<file path="config.mk">
export PLATFORM = ihp-sg13g2
export DESIGN_NAME = vga_timing_out
export DESIGN_NICKNAME = d
export VERILOG_FILES = /design/src/rtl/video_timing_pkg.sv /design/src/rtl/sig_delay.sv /design/src/rtl/vga_timing_out.sv
export SDC_FILE = /design/constraint.sdc
export NUM_CORES = 1
export LEC_CHECK = 0
export ABC_AREA = 1
export BUFFER_PORTS_ARGS = -buffer_cell sg13g2_buf_2
export CORE_MARGIN = 20
export CORE_UTILIZATION = 47
export DETAILED_ROUTE_END_ITERATION = 6
export MAX_ROUTING_LAYER = Metal4
export PLACE_DENSITY = 0.86
export SLEW_MARGIN = 25
export SYNTH_ARGS = -nofsm -noshare
export SYNTH_HDL_FRONTEND = slang
export SYNTH_SLANG_ARGS = --single-unit
</file>
<file path="constraint.sdc">
create_clock -name i_clk_pix -period 1.4 [get_ports i_clk_pix]
set_clock_uncertainty 0.15 [all_clocks]
set_input_delay 0.28 -clock i_clk_pix [delete_from_list [all_inputs] [get_ports i_clk_pix]]
set_output_delay 0.28 -clock i_clk_pix [all_outputs]
set_load 0.05 [all_outputs]
</file>
<file path="src/rtl/video_timing_pkg.sv">
// Shared video timing constants, sync polarity values and the control bundle
// that travels from the counters through the latency-matching delay line.
package video_timing_pkg;

    localparam int H_ACTIVE_480P = 640;
    localparam int H_FP_480P     = 16;
    localparam int H_SYNC_480P   = 96;
    localparam int H_BP_480P     = 48;
    localparam int V_ACTIVE_480P = 480;
    localparam int V_FP_480P     = 10;
    localparam int V_SYNC_480P   = 2;
    localparam int V_BP_480P     = 33;

    localparam int H_ACTIVE_720P = 1280;
    localparam int H_FP_720P     = 110;
    localparam int H_SYNC_720P   = 40;
    localparam int H_BP_720P     = 220;
    localparam int V_ACTIVE_720P = 720;
    localparam int V_FP_720P     = 5;
    localparam int V_SYNC_720P   = 5;
    localparam int V_BP_720P     = 20;

    localparam logic SYNC_ACT_LOW  = 1'b0;
    localparam logic SYNC_ACT_HIGH = 1'b1;

    // Field order fixes the bit layout used for the delay line reset value.
    typedef struct packed {
        logic active;
        logic hsync;
        logic vsync;
    } vid_ctl_t;

    function automatic int total(input int active, input int fp, input int sync, input int bp);
        return active + fp + sync + bp;
    endfunction

endpackage

</file>
<file path="src/rtl/sig_delay.sv">
// Fixed-depth shift register with async reset to a per-bit value.
// DEPTH=0 degenerates to a plain wire.
module sig_delay #(
    parameter int               WIDTH   = 1,
    parameter int               DEPTH   = 1,
    parameter logic [WIDTH-1:0] RST_VAL = '0
) (
    input  logic             i_clk,
    input  logic             i_rst,
    input  logic [WIDTH-1:0] i_d,
    output logic [WIDTH-1:0] o_q
);

    generate
        if (DEPTH == 0) begin : g_wire
            logic w_unused_clk_rst;
            assign w_unused_clk_rst = i_clk ^ i_rst;
            assign o_q = i_d;
        end else begin : g_pipe
            logic [DEPTH-1:0][WIDTH-1:0] r_pipe;
            always_ff @(posedge i_clk or posedge i_rst) begin
                if (i_rst) begin
                    r_pipe <= {DEPTH{RST_VAL}};
                end else begin
                    r_pipe[0] <= i_d;
                    for (int i = 1; i < DEPTH; i++) r_pipe[i] <= r_pipe[i-1];
                end
            end
            assign o_q = r_pipe[DEPTH-1];
        end
    endgenerate

endmodule

</file>
<file path="src/rtl/vga_timing_out.sv">
// Parametrised video timing generator with a latency-matched, registered VGA
// output stage. Coordinates leave combinationally; pins trail by PIX_LATENCY+1.
module vga_timing_out
    import video_timing_pkg::*;
#(
    parameter int   H_ACTIVE    = H_ACTIVE_480P,
    parameter int   H_FP        = H_FP_480P,
    parameter int   H_SYNC      = H_SYNC_480P,
    parameter int   H_BP        = H_BP_480P,
    parameter int   V_ACTIVE    = V_ACTIVE_480P,
    parameter int   V_FP        = V_FP_480P,
    parameter int   V_SYNC      = V_SYNC_480P,
    parameter int   V_BP        = V_BP_480P,
    parameter logic HSYNC_POL   = SYNC_ACT_LOW,
    parameter logic VSYNC_POL   = SYNC_ACT_LOW,
    parameter int   COLOR_BITS  = 4,
    parameter int   COORD_W     = 10,
    parameter int   PIX_LATENCY = 1
) (
    input  logic                  i_clk_pix,
    input  logic                  i_rst_pix,
    output logic [COORD_W-1:0]    o_x,
    output logic [COORD_W-1:0]    o_y,
    output logic                  o_line_start,
    output logic                  o_frame_start,
    output logic [7:0]            o_frame_cnt,
    input  logic [COLOR_BITS-1:0] i_pix_r,
    input  logic [COLOR_BITS-1:0] i_pix_g,
    input  logic [COLOR_BITS-1:0] i_pix_b,
    output logic [COLOR_BITS-1:0] o_vga_r,
    output logic [COLOR_BITS-1:0] o_vga_g,
    output logic [COLOR_BITS-1:0] o_vga_b,
    output logic                  o_vga_hsync,
    output logic                  o_vga_vsync,
    output logic                  o_vga_de
);

    localparam int H_TOTAL = total(H_ACTIVE, H_FP, H_SYNC, H_BP);
    localparam int V_TOTAL = total(V_ACTIVE, V_FP, V_SYNC, V_BP);

    localparam logic [COORD_W-1:0] H_LAST   = COORD_W'(H_TOTAL - 1);
    localparam logic [COORD_W-1:0] V_LAST   = COORD_W'(V_TOTAL - 1);
    localparam logic [COORD_W-1:0] H_ACT    = COORD_W'(H_ACTIVE);
    localparam logic [COORD_W-1:0] V_ACT    = COORD_W'(V_ACTIVE);
    localparam logic [COORD_W-1:0] HS_START = COORD_W'(H_ACTIVE + H_FP);
    localparam logic [COORD_W-1:0] HS_END   = COORD_W'(H_ACTIVE + H_FP + H_SYNC);
    localparam logic [COORD_W-1:0] VS_START = COORD_W'(V_ACTIVE + V_FP);
    localparam logic [COORD_W-1:0] VS_END   = COORD_W'(V_ACTIVE + V_FP + V_SYNC);

    localparam vid_ctl_t CTL_IDLE = '{active: 1'b0, hsync: ~HSYNC_POL, vsync: ~VSYNC_POL};

    logic [COORD_W-1:0] r_h;
    logic [COORD_W-1:0] r_v;
    logic [7:0]         r_frame_cnt;

    always_ff @(posedge i_clk_pix or posedge i_rst_pix) begin
        if (i_rst_pix) begin
            r_h         <= '0;
            r_v         <= '0;
            r_frame_cnt <= '0;
        end else if (r_h == H_LAST) begin
            r_h <= '0;
            if (r_v == V_LAST) begin
                r_v         <= '0;
                r_frame_cnt <= r_frame_cnt + 8'd1;
            end else begin
                r_v <= r_v + 1'b1;
            end
        end else begin
            r_h <= r_h + 1'b1;
        end
    end

    assign o_x           = r_h;
    assign o_y           = r_v;
    assign o_line_start  = (r_h == '0);
    assign o_frame_start = (r_h == '0) && (r_v == '0);
    assign o_frame_cnt   = r_frame_cnt;

    logic     w_hs_asserted;
    logic     w_vs_asserted;
    vid_ctl_t w_ctl;
    vid_ctl_t w_ctl_dly;

    assign w_hs_asserted = (r_h >= HS_START) && (r_h < HS_END);
    assign w_vs_asserted = (r_v >= VS_START) && (r_v < VS_END);
    assign w_ctl.active  = (r_h < H_ACT) && (r_v < V_ACT);
    assign w_ctl.hsync   = w_hs_asserted ? HSYNC_POL : ~HSYNC_POL;
    assign w_ctl.vsync   = w_vs_asserted ? VSYNC_POL : ~VSYNC_POL;

    // Aligns control with the pixel generator's output for the same coordinate.
    sig_delay #(
        .WIDTH   ($bits(vid_ctl_t)),
        .DEPTH   (PIX_LATENCY),
        .RST_VAL (CTL_IDLE)
    ) u_ctl_dly (
        .i_clk (i_clk_pix),
        .i_rst (i_rst_pix),
        .i_d   (w_ctl),
        .o_q   (w_ctl_dly)
    );

    always_ff @(posedge i_clk_pix or posedge i_rst_pix) begin
        if (i_rst_pix) begin
            o_vga_r     <= '0;
            o_vga_g     <= '0;
            o_vga_b     <= '0;
            o_vga_de    <= 1'b0;
            o_vga_hsync <= ~HSYNC_POL;
            o_vga_vsync <= ~VSYNC_POL;
        end else begin
            o_vga_de    <= w_ctl_dly.active;
            o_vga_hsync <= w_ctl_dly.hsync;
            o_vga_vsync <= w_ctl_dly.vsync;
            if (w_ctl_dly.active) begin
                o_vga_r <= i_pix_r;
                o_vga_g <= i_pix_g;
                o_vga_b <= i_pix_b;
            end else begin
                o_vga_r <= '0;
                o_vga_g <= '0;
                o_vga_b <= '0;
            end
        end
    end

endmodule

</file>
== Yosys cells after proc, flatten, opt, wreduce, memory -nomap -nowiden ==
Index checks and enable logic that the tools add are counted.
Widths: inputs -> output; s select.

* $add $sub $neg: 3
* Order comparisons: 6
* Eq/ne operators: 2
* Muxes and demuxes: 7
* Reductions and logical operators: 7

{| class="wikitable"
|+ Operator list
! operator !! number
|-
| $add 10x1->10 const B || 2
|-
| $eq 10x10->1 const B || 2
|-
| $logic_not 10->1 || 2
|-
| $lt 10x10->1 const B || 2
|-
| $lt 10x9->1 const B || 2
|-
| $mux 10 || 2
|-
| $mux 4 || 3
|-
| $ge 10x10->1 const B || 1
|-
| $ge 10x9->1 const B || 1
|-
| $add 8x1->8 const B || 1
|-
| $logic_and 1x1->1 || 4
|-
| $mux 1 || 2
|-
| $reduce_and 2->1 || 1
|}

* Register bits: 46
* Input port bits: 14
* Output and inout port bits: 45
* Word-level logic and storage cells: 35

== Logic depth before layout (Yosys ltp) ==
Gate-level depths: netlist of the first run.

* Depth in word-level cells: 3
* Mapped depth: 9
* Mapped depth without buffers: 9

== Hierarchy ==
From an unflattened synthesis of the first run, not the netlist that was laid out.

* Cells, all modules: 234
* Area total of the unflattened synthesis: 3826.6 µm²

{| class="wikitable"
|+ By module, submodules not included
! module !! instances !! cells an instance !! area an instance (µm²) !! sequential area each (µm²)
|-
| vga_timing_out || 1 || 226 || 3643.3 || 2106.5
|-
| sig_delay || 1 || 8 || 183.3 || 147.0
|}

== Worst setup path after synthesis of the first run ==
Ideal clock, no wire load.

* Kind: register to output
* Start: register r_h[2], in the netlist o_x[2]
* End: output o_frame_start
* Data arrival time: 1.292 ns
* Required time: 0.970 ns
* Path slack: -0.322 ns
* Cell stages (with the launch flop): 4
* Path buffers: 0
* Path through: dfrbpq_1 nor4_1 nand4_1 nor4_1

* Cells in the longest elaborated chain, start to end: 2

{| class="wikitable"
|+ Ends and longest elaborated chain
! item !! line !! RTL
|-
| from (decl) || vga_timing_out.sv:52 || <nowiki>logic [COORD_W-1:0] r_h;</nowiki>
|-
| from (signal assigned) || vga_timing_out.sv:70 || <nowiki>r_h <= r_h + 1'b1;</nowiki>
|-
| $logic_not 10->1 || vga_timing_out.sv:77 || <nowiki>assign o_frame_start = (r_h == '0) && (r_v == '0);</nowiki>
|-
| $logic_and 1x1->1 || vga_timing_out.sv:77 ||
|-
| to (decl) || vga_timing_out.sv:25 || <nowiki>output logic o_frame_start,</nowiki>
|}

Every way passes these cells.

== Worst setup path after layout of the first run ==
Ends and elaborated chain as after synthesis.

==> results of run 1 <==
[area by class of cell]
cell class | count | area (µm²)
inverter | 35 | 196
multi-input combinational | 124 | 1190
clock inverter | 2 | 10.9
fill | 375 | 2560
clock buffer | 14 | 167
timing repair buffer | 91 | 831
sequential | 46 | 2270
[layout by cell type, fill, tap and decap left out, drive strengths merged, types with 4 or more instances in the layout]
master | netlist | routed
xor2 | 4 | 4
a21oi | 8 | 8
dfrbpq | 46 | 46
nor2 | 27 | 27
nand3 | 10 | 10
nor2b | 9 | 9
nand2 | 39 | 39
buf | 2 | 105
nor3 | 7 | 7
inv | 35 | 37
xnor2 | 7 | 7
o21ai | 4 | 4
[power breakdown]
part	switching [mW]	internal, mW
clock	0.285	0.280
sequential	0.00235	1.76
combinational	0.0567	0.0269
total	0.344	2.07
[worst reg2reg max path: stages, from the launching register on]
cell,delay (ns)
dfrbpq_2,0.19
buf_2,0.09
nor2b_2,0.11
nand3_1,0.11
nor3_2,0.19
buf_2,0.16
buf_8,0.09
nand3_1,0.10
a21oi_1,0.08
[per-layer routing]
metal	track usage, %	share of wire, %	vias up
Metal4	0.0887	2.9	0
Metal2	15.9	54	713
Metal1	-	-	880
Metal5	-	0	-
Metal3	9.21	43	37
[metrics by stage]
step	total power [mW]	area (µm²)	util, %	TNS, ns
finish	2.41	4660	64.5	-0.0796
global route	2.48	4660	64.5	-0.425
CTS	2.43	4530	62.8	-0.0934
detailed placement	1.87	4270	59.1	0
global placement	1.87	4270	59.1	0
floorplan	1.83	3610	-	-0.0338
[kinds of logic (layout without fill, tap and decap cells)]
kind of cell              count (synthesis)  after routing  share of synthesized area [%]
AOI/OAI and AO/OA                        12             12                           3.04
DFF                                      46             46                           62.9
buffers and inverters                    37            142                           5.78
xor gates and xnor gates                 11             11                           4.46
and+or+nand+nor                         101            101                           23.8
[worst max-delay path by stage]
stage | end | depth (start not counted) | from
6_report | o_frame_start | 4 | o_x[2]
5_1_grt | o_frame_start | 4 | o_x[7]
4_1_cts | o_frame_start | 4 | o_x[2]
3_5_place_dp | o_x[9] | 8 | o_x[0]
3_3_place_gp | o_frame_cnt[2] | 7 | o_y[1]
2_1_floorplan | o_frame_start | 3 | o_y[8]
[timing repair]
action                     CTS  global route
gates resized for setup      7            17
hold buffers                 0             0
setup endpoints to repair    2            19
pin swaps                    3             8
cloned                       0             0
setup buffers                5            10
[registers in the layout, indices dropped and copies added, names as in the netlist]
name,cells
o_vga_r,4
u_ctl_dly.o_q,3
o_frame_cnt,8
o_vga_g,4
o_vga_b,4
o_vga_hsync,1
o_vga_de,1
o_x,10
o_vga_vsync,1
o_y,10
==> flow_metrics.tcl, run 1 <==
set metrics [dict create \
    status "complete, but fails checks" \
    violations "setup timing" \
    cts_tree "built" \
    synth_most_common_cell "dfrbpq_1" \
    drive_gt1_share_pct 35.3 \
    yosysTopAreaCellShare_pct 62.9 \
    yosys.area.top_type "dfrbpq_1" \
    clkLatencyLatePin_ns 0.23 \
    cts_root_buf "buf_4" \
    die-width_um 127 \
    cp_cell_sequence "nor4_2 -> nand4_1 -> nor4_2 -> buf_8" \
    drv_cap 0 \
    clkTransAtPathRegs_ns 0.05 \
    clock-sinks 46 \
    min_period_over_period_pct 105 \
    synthTopCellsByCount "46 x dfrbpq_1, 37 x nand2_1, 35 x inv_1" \
    drv_fanout 0 \
    grt_first_pass_wirelength_um 10600 \
    synthFlopType "dfrbpq_1" \
    avgSynthCellArea_um2 17.3 \
    cp.required_ns 0.97 \
    wl_metal4_um 203 \
    critical_path_buf_inv_count 1 \
    rsz0062_at_grt "yes" \
    reg2reg_setup_slack_ns 0.01 \
    hp-class "reg -> reg" \
    gr-total-overflow 0 \
    routed_wl_um 6940 \
    worstSetupPathType "reg -> out" \
    start_util_pct 49.6 \
    drt-initial-drc-count 90 \
    synth_area_mm2 0.00358 \
    cpMaxStageDelayCell "dfrbpq_2" \
    route.vias.total 1630 \
    antenna_cells 0 \
    ant_nets 0 \
    syn_inst 207 \
    metal2_length_um 3770 \
    max_stage_delay_ns 0.19 \
    crit_top_cell "nor4_2" \
    power_density_mw_per_mm2 517 \
    area_growth_pct 30.2 \
    arrival_ns 1.04 \
    io_buffer_count 58 \
    clockBufferDepth 2 \
    antenna_found_initial 0 \
    synth_cell_type_count 21 \
    synth.ff_latch_count 46 \
    worst_slew_pin_slew_ns 0.232 \
    nWellTaps 0 \
    num_io_pins 59 \
    hpwl_um 5260 \
    pre_cts_slack_ns 0.0787 \
    fin_nets 321 \
    grt_max_degree 9 \
    die_h_um 127 \
    ir_worst_vdd_mv 5.55 \
    drc 0 \
    dr.pass1.iters 4 \
    fin_crit_ns 1.47 \
    finalMaxSlewViolations 0 \
    final_cells 312 \
    ys_top_cells_by_area "dfrbpq_1 63%, nand2_1 7.5%, nor2_1 5.5%" \
    end_kind "primary output" \
    vias_per_cell 5.22 \
    critPathLaunchType "register" \
    htreeDepth 3 \
    regToRegStartpoint "o_x[2]" \
    grt_usage_pct 8.49 \
    min-delay-start "u_ctl_dly.o_q[1]" \
    coreArea_mm2 0.00722 \
    grt_pass1_vias 1619 \
    dp_cells 282 \
    gp_congestion 0.642 \
    rows 22 \
    whs_path_depth 0 \
    r2r_cells 8 \
    setup_viol 2 \
    timing.final.ws_setup_ns -0.0740 \
    r2r-end "o_y[3]" \
    cp_top_family "simple AND/OR/NAND/NOR gates" \
    synth_nets 221 \
    wl_metal3_um 2960 \
    final_hold_viol_count 0 \
    leakage_nw 187 \
    fmax_mhz 678 \
    holdPathEnd "o_vga_hsync" \
    cts_buffers 9 \
    whs_ns 0.0385 \
    worstPathMaxFanout 2 \
    wl_per_cell_um 22.2 \
    relSlewSlack_pct 90.7 \
    synth_warnings 1 \
    die_area_mm2 0.0162 \
    synth_seq_area_share_pct 62.9 \
]
No activity file was read; power rests on OpenSTA's default activity.
==> run 2, diff against run 1 <==
--- a/config.mk
+++ b/config.mk
@@ -18 +18,2 @@
 export SYNTH_SLANG_ARGS = --single-unit
+export TNS_END_PERCENT = 20
--- a/constraint.sdc
+++ b/constraint.sdc
@@ -4,2 +4,2 @@
 set_output_delay 0.28 -clock i_clk_pix [all_outputs]
-set_load 0.05 [all_outputs]
+set_load 0.01 [all_outputs]
==> run 2 against run 1 <==
Cell area shrank 1.3%. Sequential share of layout area rose by 0.57 points. Final cell count unchanged. The flow still finishes with violations (setup timing). Die area stayed put. Global-route usage shrank 0.40 points. Hold slack better by 0.0068 ns. Non-clock buffer count rose by 5. Clock power down 9.0%. Via count about the same.
==> flow_metrics.tcl, run 2 (synthesis results as in run 1) <==
set metrics [dict create \
    coreArea_mm2 0.00722 \
    area_growth_pct 28.5 \
    cts_root_buf "buf_4" \
    min_period_over_period_pct 102 \
    postLayoutCoreUtil_pct 63.7 \
    io_buffer_count 58 \
    min-delay-start "i_pix_r[2]" \
    sw_frac_of_total_pct 13.3 \
    die-width_um 127 \
    htreeDepth 3 \
    drv_fanout 0 \
    hpwl_um 5410 \
    ir_worst_vdd_mv 8.13 \
    switching_power_uw 310 \
    worstSetupPathType "reg -> reg" \
    relSlewSlack_pct 90.9 \
    critPathLaunch "o_x[2]" \
    vias_per_cell 5.23 \
    fin_nets 326 \
    ant_nets 0 \
    grt_first_pass_wirelength_um 10100 \
    num_io_pins 59 \
    status "complete, but fails checks" \
    r2r_cells 9 \
    start_util_pct 49.6 \
    fin_crit_ns 1.43 \
    cp.required_ns 1.37 \
    power_frac_comb_pct 2.5 \
    rows 22 \
    worstPathMaxFanout 8 \
    power_density_mw_per_mm2 507 \
    route.vias.total 1631 \
    end_kind "register" \
    setup.worst_path.end "o_y[2]" \
    violations "setup timing" \
    clkLatencyLatePin_ns 0.23 \
    drt-initial-drc-count 74 \
    die_area_mm2 0.0162 \
    timing.final.ws_setup_ns -0.0264 \
    clockBufferDepth 2 \
    routed_wl_um 7060 \
    arrival_ns 1.39 \
    antenna_found_initial 0 \
    grt_pass1_vias 1598 \
    nWellTaps 0 \
    mostFrequentLayoutCells "64 x buf_2, 38 x dfrbpq_1, 36 x inv_1, 36 x nand2_1, 31 x buf_1" \
    finalMaxSlewViolations 0 \
    cts_buffers 9 \
    drv_cap 0 \
    die_h_um 127 \
    wl_per_cell_um 22.6 \
    critPathLaunchType "register" \
    gr-total-overflow 0 \
    reg2reg_setup_slack_ns -0.03 \
    setup_viol 9 \
    layout_commonest_cell "buf_2" \
    rsz0062_at_grt "yes" \
    antenna_cells 0 \
    p_int_mw 2.02 \
    drc 0 \
    gp_congestion 0.620 \
    postCtsHoldBufs 0 \
    seqPwrFrac_pct 75.4 \
    clkTransAtPathRegs_ns 0.05 \
    fmax_mhz 701 \
    cts_tree "built" \
    grt_max_degree 9 \
    worst_slew_pin_slew_ns 0.229 \
    clkPwrFrac_pct 22.0 \
    clock-sinks 46 \
    dr.pass1.iters 4 \
    final_hold_viol_count 0 \
    placed_area_mm2 0.00427 \
    regToRegStartpoint "o_x[2]" \
    pre_cts_slack_ns 0.0254 \
    grt_usage_pct 8.09 \
    drive_gt1_share_pct 32.4 \
    r2r-end "o_y[2]" \
    leakage_nw 192 \
    fin_area_mm2 0.00460 \
    hp-class "in -> reg" \
]
## run 2: changes by cell type in the layout (fill, tap and decap cells not counted), moves of 2 or more
cell / before / now
inv_1: 34 / 36
nor2b_2: 4 / 2
dfrbpq_1: 36 / 38
inv_2: 3 / 1
buf_8: 3 / 0
dfrbpq_2: 10 / 8
buf_1: 29 / 31
nor2b_1: 5 / 7
## run 2: layer usage
| metal | wire length [µm] | global-route usage [%] |
|---|---|---|
| Metal2 | 3810 | 14.5 |
| Metal5 | 0 | - |
| Metal3 | 3020 | 9.07 |
| Metal4 | 217 | 0.355 |
## run 2: how the worst min path moves through the flow
stage | slack, ns | to | cells after the start
3_3_place_gp | 0.03 | o_vga_hsync | 0
4_1_cts | 0.04 | o_vga_r[2] | 3
3_5_place_dp | 0.03 | o_vga_vsync | 0
5_1_grt | 0.03 | o_vga_g[2] | 3
6_report | 0.05 | o_vga_r[2] | 3
2_1_floorplan | 0.03 | o_vga_hsync | 0
## run 2: what timing repair did
action	CTS	global route
cloned	0	0
pin swaps	2	7
resized for setup	9	14
setup endpoints to repair	2	19
setup buffers	2	12
## run 2: power by group through the flow
stage	logic (mW)	clock network [mW]	registers [mW]
after CTS	0.0604	0.526	1.76
after floorplan	0.0189	0	1.78
after global routing	0.0648	0.569	1.76
final	0.0591	0.515	1.76
after global placement	0.0581	0	1.78
after detailed placement	0.0602	0	1.78
## run 2: final cells by class
type / count / area [µm²]
Multi-Input combinational cell: 124 / 1180
Fill cell: 361 / 2620
Sequential cell: 46 / 2270
Inverter: 35 / 192
Clock inverter: 2 / 10.9
Timing Repair Buffer: 96 / 820
Clock buffer: 9 / 131
## run 2: stage by stage
stage	hold WS (ns)	std cells	TNS [ns]	total power, mW
2_1_floorplan	0.0336	207	0	1.80
3_3_place_gp	0.0341	287	0	1.84
3_5_place_dp	0.0342	287	0	1.84
4_1_cts	0.0357	300	-0.123	2.35
5_1_grt	0.0287	312	-1.15	2.39
6_report	0.0453	312	-0.147	2.33
## run 2: worst max-delay path: stages, from the launching register on
cell	delay, ns
dfrbpq_2	0.20
buf_2	0.10
nor2b_2	0.12
nand3_1	0.12
nor3_2	0.20
buf_1	0.13
buf_4	0.12
nand3_1	0.10
nand2_1	0.06
nor2_1	0.03
==> run 3, diff against run 2 <==
Settings changed: PLACE_DENSITY 0.86 to 0.8.
==> run 3 against run 2 <==
Worst setup slack improved by 0.044 ns. Register-to-register slack improved by 0.07 ns. Largest power group unchanged. Critical path depth decreased by 5. Die area unchanged. Maximum frequency increased by 3.2%. Global-route usage decreased by 0.098 points. The run now ends clean. Routed wire length decreased by 5.3%.
==> flow_metrics.tcl, run 3 (synthesis results as in run 1) <==
set metrics [dict create \
    status "completed" \
    ant_nets 0 \
    fin_nets 323 \
    whs_path_depth 0 \
    cp_cell_sequence "nor4_2 -> nand4_1 -> nor4_2 -> buf_2" \
    nWellTaps 0 \
    clkTransAtPathRegs_ns 0.04 \
    route.vias.total 1576 \
    ir_worst_vdd_mv 3.27 \
    power_density_mw_per_mm2 508 \
    dr.pass1.iters 4 \
    drive_gt1_share_pct 32.4 \
    r2r-end "o_y[9]" \
    worst_slew_pin_slew_ns 0.233 \
    postCtsHoldBufs 0 \
    max_stage_delay_ns 0.20 \
    crit_top_cell "nor4_2" \
    num_io_pins 59 \
    hp-class "reg -> reg" \
    io_buffer_count 58 \
    vias_per_cell 5.10 \
    holdPathEnd "o_vga_vsync" \
    clock-sinks 46 \
    layout_commonest_cell "buf_2" \
    fillers 380 \
    cp_top_family "simple AND/OR/NAND/NOR gates" \
    gp_congestion 0.630 \
    min-delay-start "u_ctl_dly.o_q[0]" \
    antenna_cells 0 \
    critical_path_buf_inv_count 1 \
    drc 0 \
    cpMaxStageDelayCell "dfrbpq_2" \
    die_area_mm2 0.0162 \
    cts_tree "built" \
    worst-path-stages 4 \
    drv_fanout 0 \
    coreArea_mm2 0.00722 \
    finalMaxSlewViolations 0 \
    grt_usage_pct 7.99 \
    leakage_nw 190 \
    postLayoutCoreUtil_pct 63.4 \
    worstSetupPathType "reg -> out" \
    regToRegStartpoint "o_x[1]" \
    cp.required_ns 0.97 \
    rsz0062_at_grt "yes" \
    relSlewSlack_pct 90.7 \
    worstPathMaxFanout 3 \
    clkLatencyLatePin_ns 0.23 \
    fin_crit_ns 1.38 \
    cts_root_buf "buf_4" \
    setup_viol 0 \
    cts_buffers 9 \
    gr-total-overflow 0 \
    r2r_cells 9 \
    drt-initial-drc-count 96 \
    whs_ns 0.0468 \
    start_util_pct 49.6 \
    clockBufferDepth 2 \
    die-width_um 127 \
    area_growth_pct 28.0 \
    final_hold_viol_count 0 \
    min_period_over_period_pct 98.7 \
    routed_wl_um 6680 \
    grt_pass1_vias 1580 \
    arrival_ns 0.95 \
    end_kind "primary output" \
    drv_cap 0 \
    grt_max_degree 9 \
    mostFrequentLayoutCells "62 x buf_2, 36 x nand2_1, 36 x dfrbpq_1, 35 x inv_1, 30 x buf_1" \
    critPathLaunchType "register" \
    grt_first_pass_wirelength_um 9960 \
    reg2reg_setup_slack_ns 0.04 \
    critPathLaunch "o_x[2]" \
    fmax_mhz 723 \
    wl_per_cell_um 21.6 \
    rows 22 \
    die_h_um 127 \
    antenna_found_initial 0 \
    hpwl_um 5250 \
    htreeDepth 3 \
]
run 3: cell types whose count changed in the layout (fill, tap and decap cells not counted):
cell      delta
buf_1        -1
dfrbpq_1     -2
inv_2        +1
buf_2        -2
nor2_2       -1
buf_8        +1
nor2_1       +1
dfrbpq_2     +2
inv_1        -1
nor2b_1      +1
buf_4        -1
nor2b_2      -1
run 3: worst reg2reg max path: stages (launching register included):
cell and delay, ns:
dfrbpq_2 0.21, nand2_2 0.06, nor2b_1 0.08, nand3_1 0.15, nor3_2 0.17, buf_1 0.11, buf_2 0.12, nand4_1 0.13
nand2_1 0.06, nor2b_1 0.04
run 3: how the worst max path moves through the flow:
| stage | to | slack [ns] |
|---|---|---|
| final | o_frame_start | 0.02 |
| after global routing | o_y[9] | -0.1 |
| after CTS | o_frame_start | -0.04 |
| after detailed placement | o_frame_cnt[1] | 0.02 |
| after global placement | o_y[0] | 0.09 |
| after floorplan | o_y[9] | 0.15 |
run 3: repair_timing:
item / CTS / global route
pin swaps: 2 / 6
endpoints found under the setup margin: 1 / 18
gates resized for setup: 4 / 19
setup buffers: 2 / 8
run 3: where the power goes:
group | switching [mW] | internal, mW
registers | 0.00222 | 1.76
logic | 0.0321 | 0.0255
clock network | 0.268 | 0.240
total | 0.302 | 2.03
run 3: metal layers:
metal	up-vias	part of all wire [%]	routed length [µm]	track usage [%]
Metal4	0	2.1	138	0
Metal3	28	45	2990	9.54
Metal2	661	53	3550	13.9
Metal1	887	-	-	-
Metal5	-	0	0	-
run 3: metrics by stage:
stage,setup WS [ns],cells,area (µm²),TNS (ns),total power [mW]
finish,0.0177,309,4580,0,2.33
global route,-0.0969,309,4580,-0.871,2.39
CTS,-0.0409,301,4460,-0.0474,2.34
detailed placement,0.0238,288,4280,0,1.84
global placement,0.0877,288,4280,0,1.84
floorplan,0.153,207,3580,0,1.80
run 3: area by class of cell:
cell class              count  area (µm²)  share of cell area (%)
clock buffers               9         131                    2.85
clock inverters             2        10.9                   0.238
inverters                  35         194                    4.24
multi-input cells         124        1170                    25.6
flip-flops and latches     46        2270                    49.6
repair buffers             93         804                    17.5
